--- config.mk ---
export PLATFORM = asap7
export DESIGN_NAME = color_classifier
export DESIGN_NICKNAME = d
export VERILOG_FILES = /design/src/rtl/color_pkg.sv /design/src/rtl/color_range_match.sv /design/src/rtl/color_classifier.sv
export SDC_FILE = /design/constraint.sdc
export NUM_CORES = 1
export LEC_CHECK = 0
export BUFFER_PORTS_ARGS = -buffer_cell BUFx2_ASAP7_75t_R
export CAP_MARGIN = 20
export CORE_UTILIZATION = 45
export CORNER = WC
export CTS_CLUSTER_DIAMETER = 15
export DETAILED_ROUTE_END_ITERATION = 12
export SYNTH_ARGS = -nofsm -noshare
export SYNTH_HDL_FRONTEND = slang
export SYNTH_HIERARCHICAL = 1
export SYNTH_MINIMUM_KEEP_SIZE = 0
export SYNTH_SLANG_ARGS = --single-unit
export TNS_END_PERCENT = 100
--- constraint.sdc ---
# times in ps, capacitances in fF
create_clock -name clk -period 490 [get_ports clk]
set_input_delay 98 -clock clk [delete_from_list [all_inputs] [get_ports clk]]
set_output_delay 98 -clock clk [all_outputs]
set_load 5 [all_outputs]
--- src/rtl/color_pkg.sv ---
// Shared definitions for the colour classifier.
//   DEF_WIDTH      : default bits per colour channel
//   CH_R/CH_G/CH_B : channel slot inside a packed {R,G,B} word
//   RST_LO_BIT/RST_HI_BIT : fill bits for the reset window (lo=all-ones, hi=0),
//                    which makes every class unmatched until it is programmed
package color_pkg;
  localparam int DEF_WIDTH = 8;

  localparam int CH_R = 2;
  localparam int CH_G = 1;
  localparam int CH_B = 0;

  localparam logic RST_LO_BIT = 1'b1;
  localparam logic RST_HI_BIT = 1'b0;
endpackage

--- src/rtl/color_range_match.sv ---
// Three-channel inclusive window test for one class.
// Ports:
//   sample : packed {R,G,B} sample
//   lo, hi : packed {R,G,B} window bounds
//   match  : 1 when lo <= sample <= hi (unsigned) on all three channels
module color_range_match
  import color_pkg::*;
#(
  parameter int WIDTH = DEF_WIDTH
) (
  input  logic [3*WIDTH-1:0] sample,
  input  logic [3*WIDTH-1:0] lo,
  input  logic [3*WIDTH-1:0] hi,
  output logic               match
);

  function automatic logic in_win(input logic [WIDTH-1:0] s,
                                  input logic [WIDTH-1:0] l,
                                  input logic [WIDTH-1:0] h);
    return (s >= l) && (s <= h);
  endfunction

  always_comb begin
    match = in_win(sample[CH_R*WIDTH +: WIDTH], lo[CH_R*WIDTH +: WIDTH], hi[CH_R*WIDTH +: WIDTH])
         && in_win(sample[CH_G*WIDTH +: WIDTH], lo[CH_G*WIDTH +: WIDTH], hi[CH_G*WIDTH +: WIDTH])
         && in_win(sample[CH_B*WIDTH +: WIDTH], lo[CH_B*WIDTH +: WIDTH], hi[CH_B*WIDTH +: WIDTH]);
  end

endmodule

--- src/rtl/color_classifier.sv ---
// Programmable colour window classifier with debounce.
// Two pipeline stages: S1 registers the per-class match vector, S2 registers
// the priority-encoded result and the debounce state.
// Ports:
//   clk, reset              : clock, synchronous active-high reset
//   r/g/b_signal            : sample channels
//   in_valid / in_ready     : sample handshake
//   cfg_we/cfg_idx/cfg_lo/cfg_hi : window write port (bounds packed {R,G,B})
//   out_valid / out_ready   : result handshake
//   class_onehot            : every matching window
//   class_id / class_hit    : lowest matching index / any match
//   stable                  : same hit class seen HOLD consecutive results
// Optional macro CLASSIFIER_HIST_EN adds per-class hit counters:
//   hist_idx, hist_clr (in), hist_count (out, combinational read)
module color_classifier
  import color_pkg::*;
#(
  parameter int WIDTH       = DEF_WIDTH,
  parameter int NUM_CLASSES = 5,
  parameter int HOLD        = 4,
  localparam int IDX_W      = (NUM_CLASSES > 1) ? $clog2(NUM_CLASSES) : 1
) (
  input  logic                   clk,
  input  logic                   reset,
  input  logic [WIDTH-1:0]       r_signal,
  input  logic [WIDTH-1:0]       g_signal,
  input  logic [WIDTH-1:0]       b_signal,
  input  logic                   in_valid,
  output logic                   in_ready,
  input  logic                   cfg_we,
  input  logic [IDX_W-1:0]       cfg_idx,
  input  logic [3*WIDTH-1:0]     cfg_lo,
  input  logic [3*WIDTH-1:0]     cfg_hi,
  output logic                   out_valid,
  input  logic                   out_ready,
  output logic [NUM_CLASSES-1:0] class_onehot,
  output logic [IDX_W-1:0]       class_id,
  output logic                   class_hit,
  output logic                   stable
`ifdef CLASSIFIER_HIST_EN
  ,
  input  logic [IDX_W-1:0]       hist_idx,
  output logic [15:0]            hist_count,
  input  logic                   hist_clr
`endif
);

  localparam int CNT_W = $clog2(HOLD + 1);

  function automatic logic [CNT_W-1:0] sat_inc(input logic [CNT_W-1:0] c);
    return (c == CNT_W'(HOLD)) ? c : c + 1'b1;
  endfunction

  logic                 adv;
  logic [3*WIDTH-1:0]   sample_p0;
  logic [3*WIDTH-1:0]   win_lo [NUM_CLASSES];
  logic [3*WIDTH-1:0]   win_hi [NUM_CLASSES];
  logic [NUM_CLASSES-1:0] match_p0;

  logic                   vld_p1;
  logic [NUM_CLASSES-1:0] match_p1;
  logic [IDX_W-1:0]       id_p1;
  logic                   hit_p1;
  logic [CNT_W-1:0]       cnt_nxt;
  logic                   stable_nxt;
  logic [CNT_W-1:0]       cnt_p2;

  // Both stages move together; a stalled result freezes the whole pipe.
  assign in_ready = !out_valid || out_ready;
  assign adv      = in_ready;

  always_comb begin
    sample_p0 = '0;
    sample_p0[CH_R*WIDTH +: WIDTH] = r_signal;
    sample_p0[CH_G*WIDTH +: WIDTH] = g_signal;
    sample_p0[CH_B*WIDTH +: WIDTH] = b_signal;
  end

  // Window writes land on the clock edge, so a sample accepted in the same
  // cycle still sees the old bounds.
  always_ff @(posedge clk) begin
    if (reset) begin
      for (int i = 0; i < NUM_CLASSES; i++) begin
        win_lo[i] <= {(3*WIDTH){RST_LO_BIT}};
        win_hi[i] <= {(3*WIDTH){RST_HI_BIT}};
      end
    end else if (cfg_we && (int'(cfg_idx) < NUM_CLASSES)) begin
      win_lo[cfg_idx] <= cfg_lo;
      win_hi[cfg_idx] <= cfg_hi;
    end
  end

  for (genvar i = 0; i < NUM_CLASSES; i++) begin : g_match
    color_range_match #(.WIDTH(WIDTH)) u_match (
      .sample (sample_p0),
      .lo     (win_lo[i]),
      .hi     (win_hi[i]),
      .match  (match_p0[i])
    );
  end

  // ---- S1: per-class match vector ----
  always_ff @(posedge clk) begin
    if (reset) begin
      vld_p1 <= 1'b0;
    end else if (adv) begin
      vld_p1 <= in_valid;
    end
  end

  always_ff @(posedge clk) begin
    if (adv) begin
      match_p1 <= match_p0;
    end
  end

  // Scan from the top so the lowest matching index wins.
  always_comb begin
    id_p1  = '0;
    hit_p1 = |match_p1;
    for (int i = NUM_CLASSES - 1; i >= 0; i--) begin
      if (match_p1[i]) id_p1 = IDX_W'(i);
    end
  end

  // The S2 outputs only ever hold the last valid result, so they double as
  // the "previous result" for the debounce comparison. After reset the
  // counter is 0, so incrementing and loading 1 coincide.
  always_comb begin
    if ((id_p1 == class_id) && (hit_p1 == class_hit)) begin
      cnt_nxt = sat_inc(cnt_p2);
    end else begin
      cnt_nxt = CNT_W'(1);
    end
    stable_nxt = hit_p1 && (cnt_nxt == CNT_W'(HOLD));
  end

  // ---- S2: priority encode + debounce ----
  always_ff @(posedge clk) begin
    if (reset) begin
      out_valid    <= 1'b0;
      class_onehot <= '0;
      class_id     <= '0;
      class_hit    <= 1'b0;
      stable       <= 1'b0;
      cnt_p2       <= '0;
    end else if (adv) begin
      out_valid <= vld_p1;
      if (vld_p1) begin
        class_onehot <= match_p1;
        class_id     <= id_p1;
        class_hit    <= hit_p1;
        stable       <= stable_nxt;
        cnt_p2       <= cnt_nxt;
      end
    end
  end

`ifdef CLASSIFIER_HIST_EN
  logic [15:0] hist [NUM_CLASSES];

  always_ff @(posedge clk) begin
    if (reset || hist_clr) begin
      for (int i = 0; i < NUM_CLASSES; i++) hist[i] <= '0;
    end else if (out_valid && out_ready && class_hit) begin
      if (hist[class_id] != 16'hFFFF) hist[class_id] <= hist[class_id] + 16'd1;
    end
  end

  assign hist_count = (int'(hist_idx) < NUM_CLASSES) ? hist[hist_idx] : 16'd0;
`endif

endmodule

# Yosys cells after proc, flatten, opt, wreduce, memory -nomap -nowiden
# Memories as Yosys holds them, arrays and structs flattened.
# Cells that the tools add are included.
[op_classes]
add_sub_neg = 1
multipliers = 0
div_mod_pow = 0
order_cmp = 31
n_eq_ne = 4
shift = 0
n_mux = 18
bitwise = 0
n_reduce_logical = 34
[ops]
columns = ["op", "count"]
rows = [
  ["8-bit greater-or-equal comparator", 15],
  ["8-bit <= comparator", 15],
  ["24-bit two-way mux", 2],
  ["24-bit OR reduction", 2],
  ["1-bit logical AND", 28],
  ["3-bit two-way mux", 9],
  ["1-bit two-way mux", 7],
  ["3-bit equality test, second input constant", 2],
  ["5-bit OR reduction", 1],
  ["3-bit by 1-bit adder with 3-bit output, second input constant", 1],
  ["3-bit equality test", 1],
  ["3-bit < comparator, second input constant", 1],
  ["2-bit AND reduction", 1],
  ["1-bit equality test", 1],
  ["1-bit zero test", 1],
  ["1-bit logical OR", 1],
]
[totals]
reg_bits = 20
latch_bits = 0
ramBits = 240
mem_bits_ro = 0
inputBits = 80
out_inout_bits = 12
mem_count = 2
[memory_table]
columns = ["memory", "depth", "word_bits", "rd", "rd_clocked_by_memory_dff", "wr", "line_no", "source"]
rows = [
  ["win_hi", 5, 24, 5, 0, 5, "color_classifier.sv:57", "logic [3*WIDTH-1:0] win_hi [NUM_CLASSES];"],
  ["win_lo", 5, 24, 5, 0, 5, "color_classifier.sv:56", "logic [3*WIDTH-1:0] win_lo [NUM_CLASSES];"],
]

# Logic depth before layout (Yosys ltp)
# Gate-level depths: netlist of run 1.
[depth]
ltp_word = 10
ltp_mapped = 11

# Modules after synthesis
# The synthesis of run 1 kept the hierarchy.
[by_module_without_submodules]
columns = ["module", "n_inst", "cells_per_inst", "area_per_inst_um2", "seq_area_each_um2"]
rows = [
  ["color_classifier", 1, 1172, 149.780, 75.816],
  ["color_range_match", 5, 148, 15.557, 0.000],
]

# Least setup slack after synthesis of run 1
# Ideal clock, no wire load.
[synth_path]
path_type = "register -> register"
from = "memory win_hi[1][11] (netlist name)"
to = "register match_p1[1]"
t_arrival_ps = 451.7
required_time_ps = 479.1
path_slack_ps = 27.4
path_stages_with_launch = 12
cell_sequence = "DFFHQNx1 INVx1 XNOR2x1 AND4x1 OR5x1 AO21x1 OA31x2 OA221x2 OA211x2 BUFx6f NAND2x1 OAI21x1"
[synth_rtl]
columns = ["item", "line_no", "source"]
rows = [
  ["start, declared", "color_classifier.sv:57", ""],
  ["end signal, assigned", "color_classifier.sv:113", "match_p1 <= match_p0;"],
  ["end, declared", "color_classifier.sv:61", "logic [NUM_CLASSES-1:0] match_p1;"],
]

==> results.cfg, run 1 <==
[cells_and_area]
fill_cells = 2686
drive_gt1_share_pct = 40.53
mostFrequentLayoutCell = INVx1
synthToLayoutAreaGrowth_pct = 9.149
antenna_cells = 0
nNetsFinal = 2145
final_cell_mix = INVx1, DFFHQNx1, OA21x2, BUFx2, AO21x1

[detailed_routing]
wl_m3_um = 3186
drt_wl_total_um = 5865
ant_nets = 0
wl_per_cell_um = 2.619
drt_iter0_drc = 358
vias = 17090
wl_m4_um = 388
route.layer.m2.wl_um = 2173
drt_first_pass_iters = 4
drcViolationCount = 0
viasPerCell = 7.634

[outcome]
run_status = completed

[floorplan]
ioPinCount = 92
dieHeight_um = 24.49
fp.dieW_um = 24.49
coreArea_um2 = 496.2
dieArea_um2 = 599.6
start_util_pct = 45.87
rows = 82

[placement]
io_buffers = 91
dp_hpwl_um = 4262
globalplace.congestion = 0.6078
place_ws_ps = -45.48

[global_route]
gr-total-overflow = 0
grt_max_degree = 97
first_global_vias = 15140
grt_usage_pct = 11.63
globalRoute.busiestLayer = M3
grtUsagem3_pct = 27.14
m2_usage_pct = 25.14
grt_pass1_wl_um = 8583
gr-usage-m4_pct = 1.874

[timing]
hold_viol_final = 0
setup_violations = 0
whs_ps = 20.75
worst_slack_ps = 23.12
final_period_minus_worst_setup_slack_ps = 466.9
max_freq_ghz = 2.142
grt_setup_unrepaired = false
finalSetupTns_ps = 0
tightest_slew_ps = 289.6
maxSlewViolCount = 0
period_share_pct = 95.28
slew_headroom_pct = 9.515
fin_skew_ps = 9.015

[synth]
synth_cell_types = 43
synth_top_area_share_pct = 33.32
netlist_instances = 1912
synthArstFlopShare_pct = 0
ys_seq_area_share_pct = 33.32
post-synth-top-area-cell = DFFHQNx1
ys_top_cells_by_area = DFFHQNx1, OA21x2, INVx1, AO21x1, OR3x1
synth_area_um2 = 227.6
synth_flop_cell = DFFHQNx1
syn_nets = 1992
yosysWarnings = 37
syn_area_per_cell_um2 = 0.1190
synth-seq-cells = 260

[setup_path]
arrival_ps = 581
r2r_slack_ps = 23
critPathRequiredTime_ps = 604
worst_path_max_delay_cell = DFFHQNx1
path_cells = INVx1, XOR2x2, OR5x1, AO21x1, OA31x2, OA221x2, OA211x2, NAND2x1, OAI21x1
end_kind = register
slowest_delay_ps = 74
crit_type = reg2reg
worstSetupStartpointType = register
critPathMaxFanout = 3
critical_path_buf_inv_count = 1
crit_family = compound AO/OA/AOI/OAI gates

[clock_network]
cts.path.max_buffers = 3
cts_tree = done
cts-root-buf = BUFx8
cts_sinks = 260
cts.clk_slew.worst_paths_ps = 25
worstSkewPairLatency_ps = 122
numCtsBuffers = 17
ctsHtreeMaxLevel = 1

[flow_run]
maxCapViolations = 0

[min_path]
hold_class = in2reg

[power]
peakVddDrop_v = 0.002073
p_leak_uw = 3.309
power_density_nw_per_um2 = 4471
==> repair_timing <==
item / 4_1_cts / 5_1_grt
hold buffers: 0 / 0
setup buffers: 0 / 0
setup endpoints to repair: 0 / 1
gates resized for setup: 0 / 1
==> cells by family after synthesis <==
kind of cell | Yosys count | synth area share [%]
AOI/OAI and AO/OA | 610 | 29.67
adders and majority gates | 65 | 3.748
buffers and inverters | 575 | 13.62
xor gates and xnor gates | 110 | 7.919
DFF | 260 | 33.32
and+or+nand+nor | 292 | 11.72
==> synthesized netlist by cell type (all sizes together), types with 16 or more instances <==
cell and number:
OA211 60, XNOR2 85, INV 478, XOR2 25, OA21 252, DFFHQN 260, AND2 43, AOI21 16
MAJ 65, AO21 160, OR3 128, BUF 97, OA22 20, NAND2 47, NOR2 22, AO22 30
AND4 16
==> final timing paths <==
check                                    from                    endpoint  cells after the start
hold reg to reg           stable$_SDFFE_PP0P_         stable$_SDFFE_PP0P_                      2
setup reg to reg  win_hi[1][12]$_SDFFCE_PN0P_       match_p1[1]$_DFFE_PP_                      9
setup / recovery  win_hi[1][12]$_SDFFCE_PN0P_       match_p1[1]$_DFFE_PP_                      9
hold / removal                      cfg_hi[7]  win_hi[4][7]$_SDFFCE_PN0P_                      2
==> area by class of cell <==
type                            instances  area, um^2  area share, %
Timing Repair Buffer                  231       18.47          7.437
Tap cell                              164       4.782          1.925
Clock inverter                          3      0.7144         0.2876
Clock buffer                           26       6.240          2.512
Multi-Input combinational cell       1077       120.8          48.64
Inverter                              478       21.55          8.676
Sequential cell                       260       75.82          30.52
==> report_power, final <==
group,switching [uW],total (uW),internal (uW)
Combinational,100,198,95.4
Sequential,4.90,523,517
Clock,182,389,207
Total,287,1110,820
==> sequential cells by signal, indices dropped and copies added (netlist names) <==
register,count
win_hi,120
win_lo,120
class_onehot,5
match_p1,5
class_id,3
cnt_p2,3
class_hit,1
out_valid,1
stable,1
vld_p1,1
==> metrics by stage <==
step / utilization (%) / total power [uW] / instances / instance area (um^2)
2_1_floorplan: - / 677.6 / 1912 / 227.6
3_3_place_gp: 48.65 / 734.7 / 2210 / 241.4
3_5_place_dp: 48.65 / 735.6 / 2210 / 241.4
4_1_cts: 50.05 / 1113 / 2239 / 248.3
5_1_grt: 50.06 / 1137 / 2239 / 248.4
6_report: 50.06 / 1110 / 2239 / 248.4
==> layer usage <==
metal,up-vias,part of all wire (%)
M7,-,0
M6,0,0
M5,0,2.0
M4,91,6.6
M3,840,54
M2,9621,37
M1,6540,-
Power figures use the tool's default switching activity.
==> run 2: changes to the inputs <==
- CORE_ASPECT_RATIO: default -> 1.5
==> run 2 against run 1 <==
Via count down 1.3%. Sequential cell count unchanged. Die area up 0.32%. Largest cell class unchanged. Clock power up 8.7%. Critical path depth unchanged. Total power up 2.8%. Fmax down 1.4%. Count of clock-buffer cells in the layout down 3. First-iteration DRC count down 8.9%.
==> results.cfg, run 2 (synthesis results as in run 1) <==
[clock_network]
holdBufCountCts = 0
numCtsBuffers = 16
cts.path.max_buffers = 3
ctsHtreeMaxLevel = 1
ctsResizeCount = 0
cts-root-buf = BUFx8
cts_setup_buffers = 0
cts_tree = done
cts.clk_slew.worst_paths_ps = 25
worstSkewPairLatency_ps = 122
cts_sinks = 260

[placement]
dp_hpwl_um = 4572
io_buffers = 91
dp.cells = 2227
globalplace.congestion = 0.5930

[power]
power_density_nw_per_um2 = 4594
swShare_pct = 25.26
p_comb_share_pct = 17.2
switchingPower_uw = 288.4
power_uw = 1142
intPower_uw = 850.2
clock_power_share_pct = 37.1
p_leak_uw = 3.312
power_frac_seq_pct = 45.8
peakVddDrop_v = 0.002954

[global_route]
first_global_vias = 15320
grt_pass1_wl_um = 8799
grt_usage_pct = 11.96
gr-total-overflow = 0
grt_max_degree = 81

[detailed_routing]
drcViolationCount = 0
drt_first_pass_iters = 5
wl_per_cell_um = 2.686
drt_wl_total_um = 6058
ant_nets = 0
drt_iter0_drc = 326
vias = 16870
viasPerCell = 7.480

[outcome]
run_status = completed

[floorplan]
dieHeight_um = 29.54
start_util_pct = 45.59
rows = 101
fp.dieW_um = 20.36
coreArea_um2 = 499.2
ioPinCount = 92
dieArea_um2 = 601.5

[timing]
slew_headroom_pct = 14.95
final_period_minus_worst_setup_slack_ps = 473.3
max_freq_ghz = 2.113
period_share_pct = 96.59
maxSlewViolCount = 0
tightest_slew_ps = 272.2
fin_skew_ps = 11.01
grt_setup_unrepaired = false
hold_viol_final = 0
setup_violations = 0

[cells_and_area]
antenna_cells = 0
synthToLayoutAreaGrowth_pct = 9.239
nNetsFinal = 2123
multi_input_area_um2 = 120.8
layout.area.seq_um2 = 75.82
drive_gt1_share_pct = 39.84
fill_cells = 2723
mostFrequentLayoutCell = INVx1
fin_cells = 2255
final_cell_mix = INVx1, DFFHQNx1, OA21x2, BUFx2, AO21x1
reg.largest.list = win_hi (120), win_lo (120)

[setup_path]
end_kind = register
arrival_ps = 581
worstSetupStartpointType = register
crit_type = reg2reg
crit_start = win_hi[1][13]$_SDFFCE_PN0P_
r2r-start = win_hi[1][13]$_SDFFCE_PN0P_
critPathMaxFanout = 2
critPathRequiredTime_ps = 598

[min_path]
hold_class = in2reg
hold_start = cfg_hi[20]

[flow_run]
maxCapViolations = 0
==> run 2: cell types whose count changed in the layout (fill, tap and decap cells not counted), moves of 3 or more <==
cell / before / now
INVx3: 1 / 4
BUFx6f: 14 / 17
BUFx10: 3 / 0
BUFx3: 19 / 15
BUFx2: 192 / 173
BUFx4f: 4 / 0
BUFx24: 0 / 4
==> run 2: stage by stage <==
| step | worst slack [ps] | cell area (um^2) | utilization [%] | hold slack (ps) | TNS, ps |
|---|---|---|---|---|---|
| 6_report | 16.71 | 248.6 | 49.80 | 21.16 | 0 |
| 5_1_grt | 11.62 | 248.6 | 49.80 | 14.51 | 0 |
| 4_1_cts | 22.93 | 248.6 | 49.80 | 16.64 | 0 |
| 3_5_place_dp | -35.39 | 241.1 | 48.29 | 100.8 | -140.3 |
| 3_3_place_gp | -37.57 | 241.1 | 48.29 | 99.79 | -127.5 |
| 2_1_floorplan | 27.39 | 227.6 | - | 94.90 | 0 |
==> run 2: cell type report <==
| class | instances | share of cell area [%] |
|---|---|---|
| Multi-Input combinational cell | 1077 | 48.57 |
| Sequential cell | 260 | 30.50 |
| Inverter | 478 | 8.669 |
| Timing Repair Buffer | 210 | 6.862 |
| Clock buffer | 23 | 2.780 |
| Tap cell | 202 | 2.370 |
| Clock inverter | 5 | 0.2463 |
==> run 2: power by group through the flow <==
stage / registers (uW) / clock network, uW / logic (uW)
2_1_floorplan: 538 / 0 / 139
3_5_place_dp: 539 / 0 / 195
6_report: 523 / 423 / 196
3_3_place_gp: 539 / 0 / 194
4_1_cts: 523 / 425 / 196
5_1_grt: 523 / 439 / 204
==> run 2: critical path, cell delays in order (launching register included) <==
cell	delay, ps
DFFHQNx1	75
INVx1	26
BUFx2	43
MAJx2	47
MAJx2	43
MAJx2	49
OA211x2	68
OA211x2	62
NAND2x1	25
OAI21x1	18
==> run 2: final timing paths <==
kind	to	slack [ps]	cells past startpoint
worst max-delay path	match_p1[1]$_DFFE_PP_	17	9
worst min-delay path	win_hi[3][20]$_SDFFCE_PN0P_	21	2
worst max register to register	match_p1[1]$_DFFE_PP_	17	9
worst min register to register	stable$_SDFFE_PP0P_	100	2
==> run 2: routing by layer <==
layer	track usage (%)	share of wire [%]	wire length, um
M6	0	0.050	3
M2	22.32	33	1994
M5	2.258	2.5	154
M4	1.394	5.2	312
M7	0	0	0
M3	30.70	59	3592
==> run 3: changes to the inputs <==
- PLACE_DENSITY_LB_ADDON: default -> 0.1
==> run 3 against run 2 <==
First-iteration DRC count fell by 7.4%. Worst hold slack got worse by 0.23 ps. Clock skew fell by 0.84 ps. Sequential cell count did not move. Via count rose by 0.74%. Largest cell class unchanged.
==> results.cfg, run 3 (synthesis results as in run 1) <==
[outcome]
run_status = completed

[floorplan]
fp.dieW_um = 20.36
dieArea_um2 = 601.5
coreArea_um2 = 499.2
ioPinCount = 92
rows = 101
start_util_pct = 45.59
dieHeight_um = 29.54

[timing]
setup_violations = 0
finalSetupTns_ps = 0
period_share_pct = 94.29
maxSlewViolCount = 0
slew_headroom_pct = 23.44
tightest_slew_ps = 245.0
max_freq_ghz = 2.164
hold_viol_final = 0
fin_skew_ps = 10.16
grt_setup_unrepaired = false
final_period_minus_worst_setup_slack_ps = 462.0

[setup_path]
reg2reg_to = match_p1[4]$_DFFE_PP_
rr_worst_depth = 9
crit_end = match_p1[4]$_DFFE_PP_
crit_start = win_hi[4][11]$_SDFFCE_PN0P_
end_kind = register
critPathMaxFanout = 5
worstSetupStartpointType = register
r2r_slack_ps = 28
arrival_ps = 576
critPathRequiredTime_ps = 604
r2r-start = win_hi[4][11]$_SDFFCE_PN0P_
crit_type = reg2reg

[detailed_routing]
drt_first_pass_iters = 4
drt_wl_total_um = 6092
viasPerCell = 7.529
drt_iter0_drc = 302
vias = 16990
wl_per_cell_um = 2.699
drcViolationCount = 0
ant_nets = 0

[power]
switchingPower_uw = 291.1
p_comb_share_pct = 16.8
power_frac_seq_pct = 44.5
clock_power_share_pct = 38.6
peakVddDrop_v = 0.003086
p_leak_uw = 3.328
power_density_nw_per_um2 = 4698
intPower_uw = 879.5
swShare_pct = 24.80

[min_path]
hold_class = in2reg
hold_start = cfg_hi[1]

[global_route]
gr-total-overflow = 0
grt_max_degree = 85
first_global_vias = 15170
grt_pass1_wl_um = 8892
grt_usage_pct = 12.05

[clock_network]
numCtsBuffers = 17
cts_tree = done
ctsHtreeMaxLevel = 1
cts_setup_buffers = 0
worstSkewPairLatency_ps = 122
holdBufCountCts = 0
cts_sinks = 260
cts.clk_slew.worst_paths_ps = 24
ctsResizeCount = 0
cts-root-buf = BUFx8
cts.path.max_buffers = 3

[cells_and_area]
fill_cells = 2739
synthToLayoutAreaGrowth_pct = 9.802
reg.largest.list = win_hi (120), win_lo (120)
final_util_pct = 50.05
stdcell_area_um2 = 249.9
mostFrequentLayoutCell = INVx1
drive_gt1_share_pct = 39.95
final_cell_mix = INVx1, DFFHQNx1, OA21x2, BUFx2, AO21x1
nNetsFinal = 2125
antenna_cells = 0

[placement]
dpl_cell_area_um2 = 241.6
io_buffers = 91
globalplace.congestion = 0.5964
dp_hpwl_um = 4486

[flow_run]
maxCapViolations = 0
==> run 3: power groups by stage <==
| stage | Combinational (uW) | Clock, uW | Sequential, uW |
|---|---|---|---|
| 6_report | 198 | 453 | 523 |
| 5_1_grt | 206 | 471 | 523 |
| 4_1_cts | 198 | 457 | 523 |
| 3_5_place_dp | 197 | 0 | 539 |
| 3_3_place_gp | 196 | 0 | 539 |
| 2_1_floorplan | 139 | 0 | 538 |
==> run 3: worst min-delay path by stage <==
stage,end,slack (ps),depth (start not counted)
2_1_floorplan,match_p1[1]$_DFFE_PP_,95,1
4_1_cts,win_hi[3][1]$_SDFFCE_PN0P_,16,2
6_report,win_hi[3][1]$_SDFFCE_PN0P_,21,2
3_5_place_dp,out_valid$_SDFFE_PP0P_,110,1
3_3_place_gp,out_valid$_SDFFE_PP0P_,112,1
5_1_grt,win_hi[3][1]$_SDFFCE_PN0P_,14,2
==> run 3: per-layer routing <==
layer | GRT usage (%) | wire (um) | vias to the layer above
M2 | 23.26 | 2065 | 9640
M7 | 0 | 0 | -
M6 | 0 | 0 | 0
M3 | 29.90 | 3503 | 766
M4 | 1.492 | 339 | 83
M1 | - | - | 6503
M5 | 2.682 | 183 | 0
==> run 3: metrics by stage <==
step | hold slack, ps | power, uW | setup WS (ps) | cells
2_1_floorplan | 94.90 | 677.6 | 27.39 | 1912
3_3_place_gp | 111.9 | 734.8 | -26.63 | 2228
3_5_place_dp | 110.4 | 735.8 | -26.55 | 2228
4_1_cts | 16.09 | 1178 | 13.50 | 2257
5_1_grt | 13.65 | 1200 | 21.25 | 2257
6_report | 20.93 | 1174 | 27.97 | 2257
==> run 3: area by class of cell <==
type / count / area (um^2) / area share, %
inverters: 478 / 21.55 / 8.624
repair buffers: 211 / 17.55 / 7.025
clock inverters: 1 / 0.4082 / 0.1634
clock buffers: 28 / 7.844 / 3.139
well taps: 202 / 5.890 / 2.357
multi-input cells: 1077 / 120.8 / 48.35
flip-flops and latches: 260 / 75.82 / 30.34
==> run 3: critical path: stages, from the launching register on <==
cell,delay [ps]
DFFHQNx1,74
INVx1,35
XNOR2x1,43
AND4x1,30
OR5x1,65
AO21x1,40
OA31x2,38
OA221x2,38
OA211x2,55
AO21x1,33
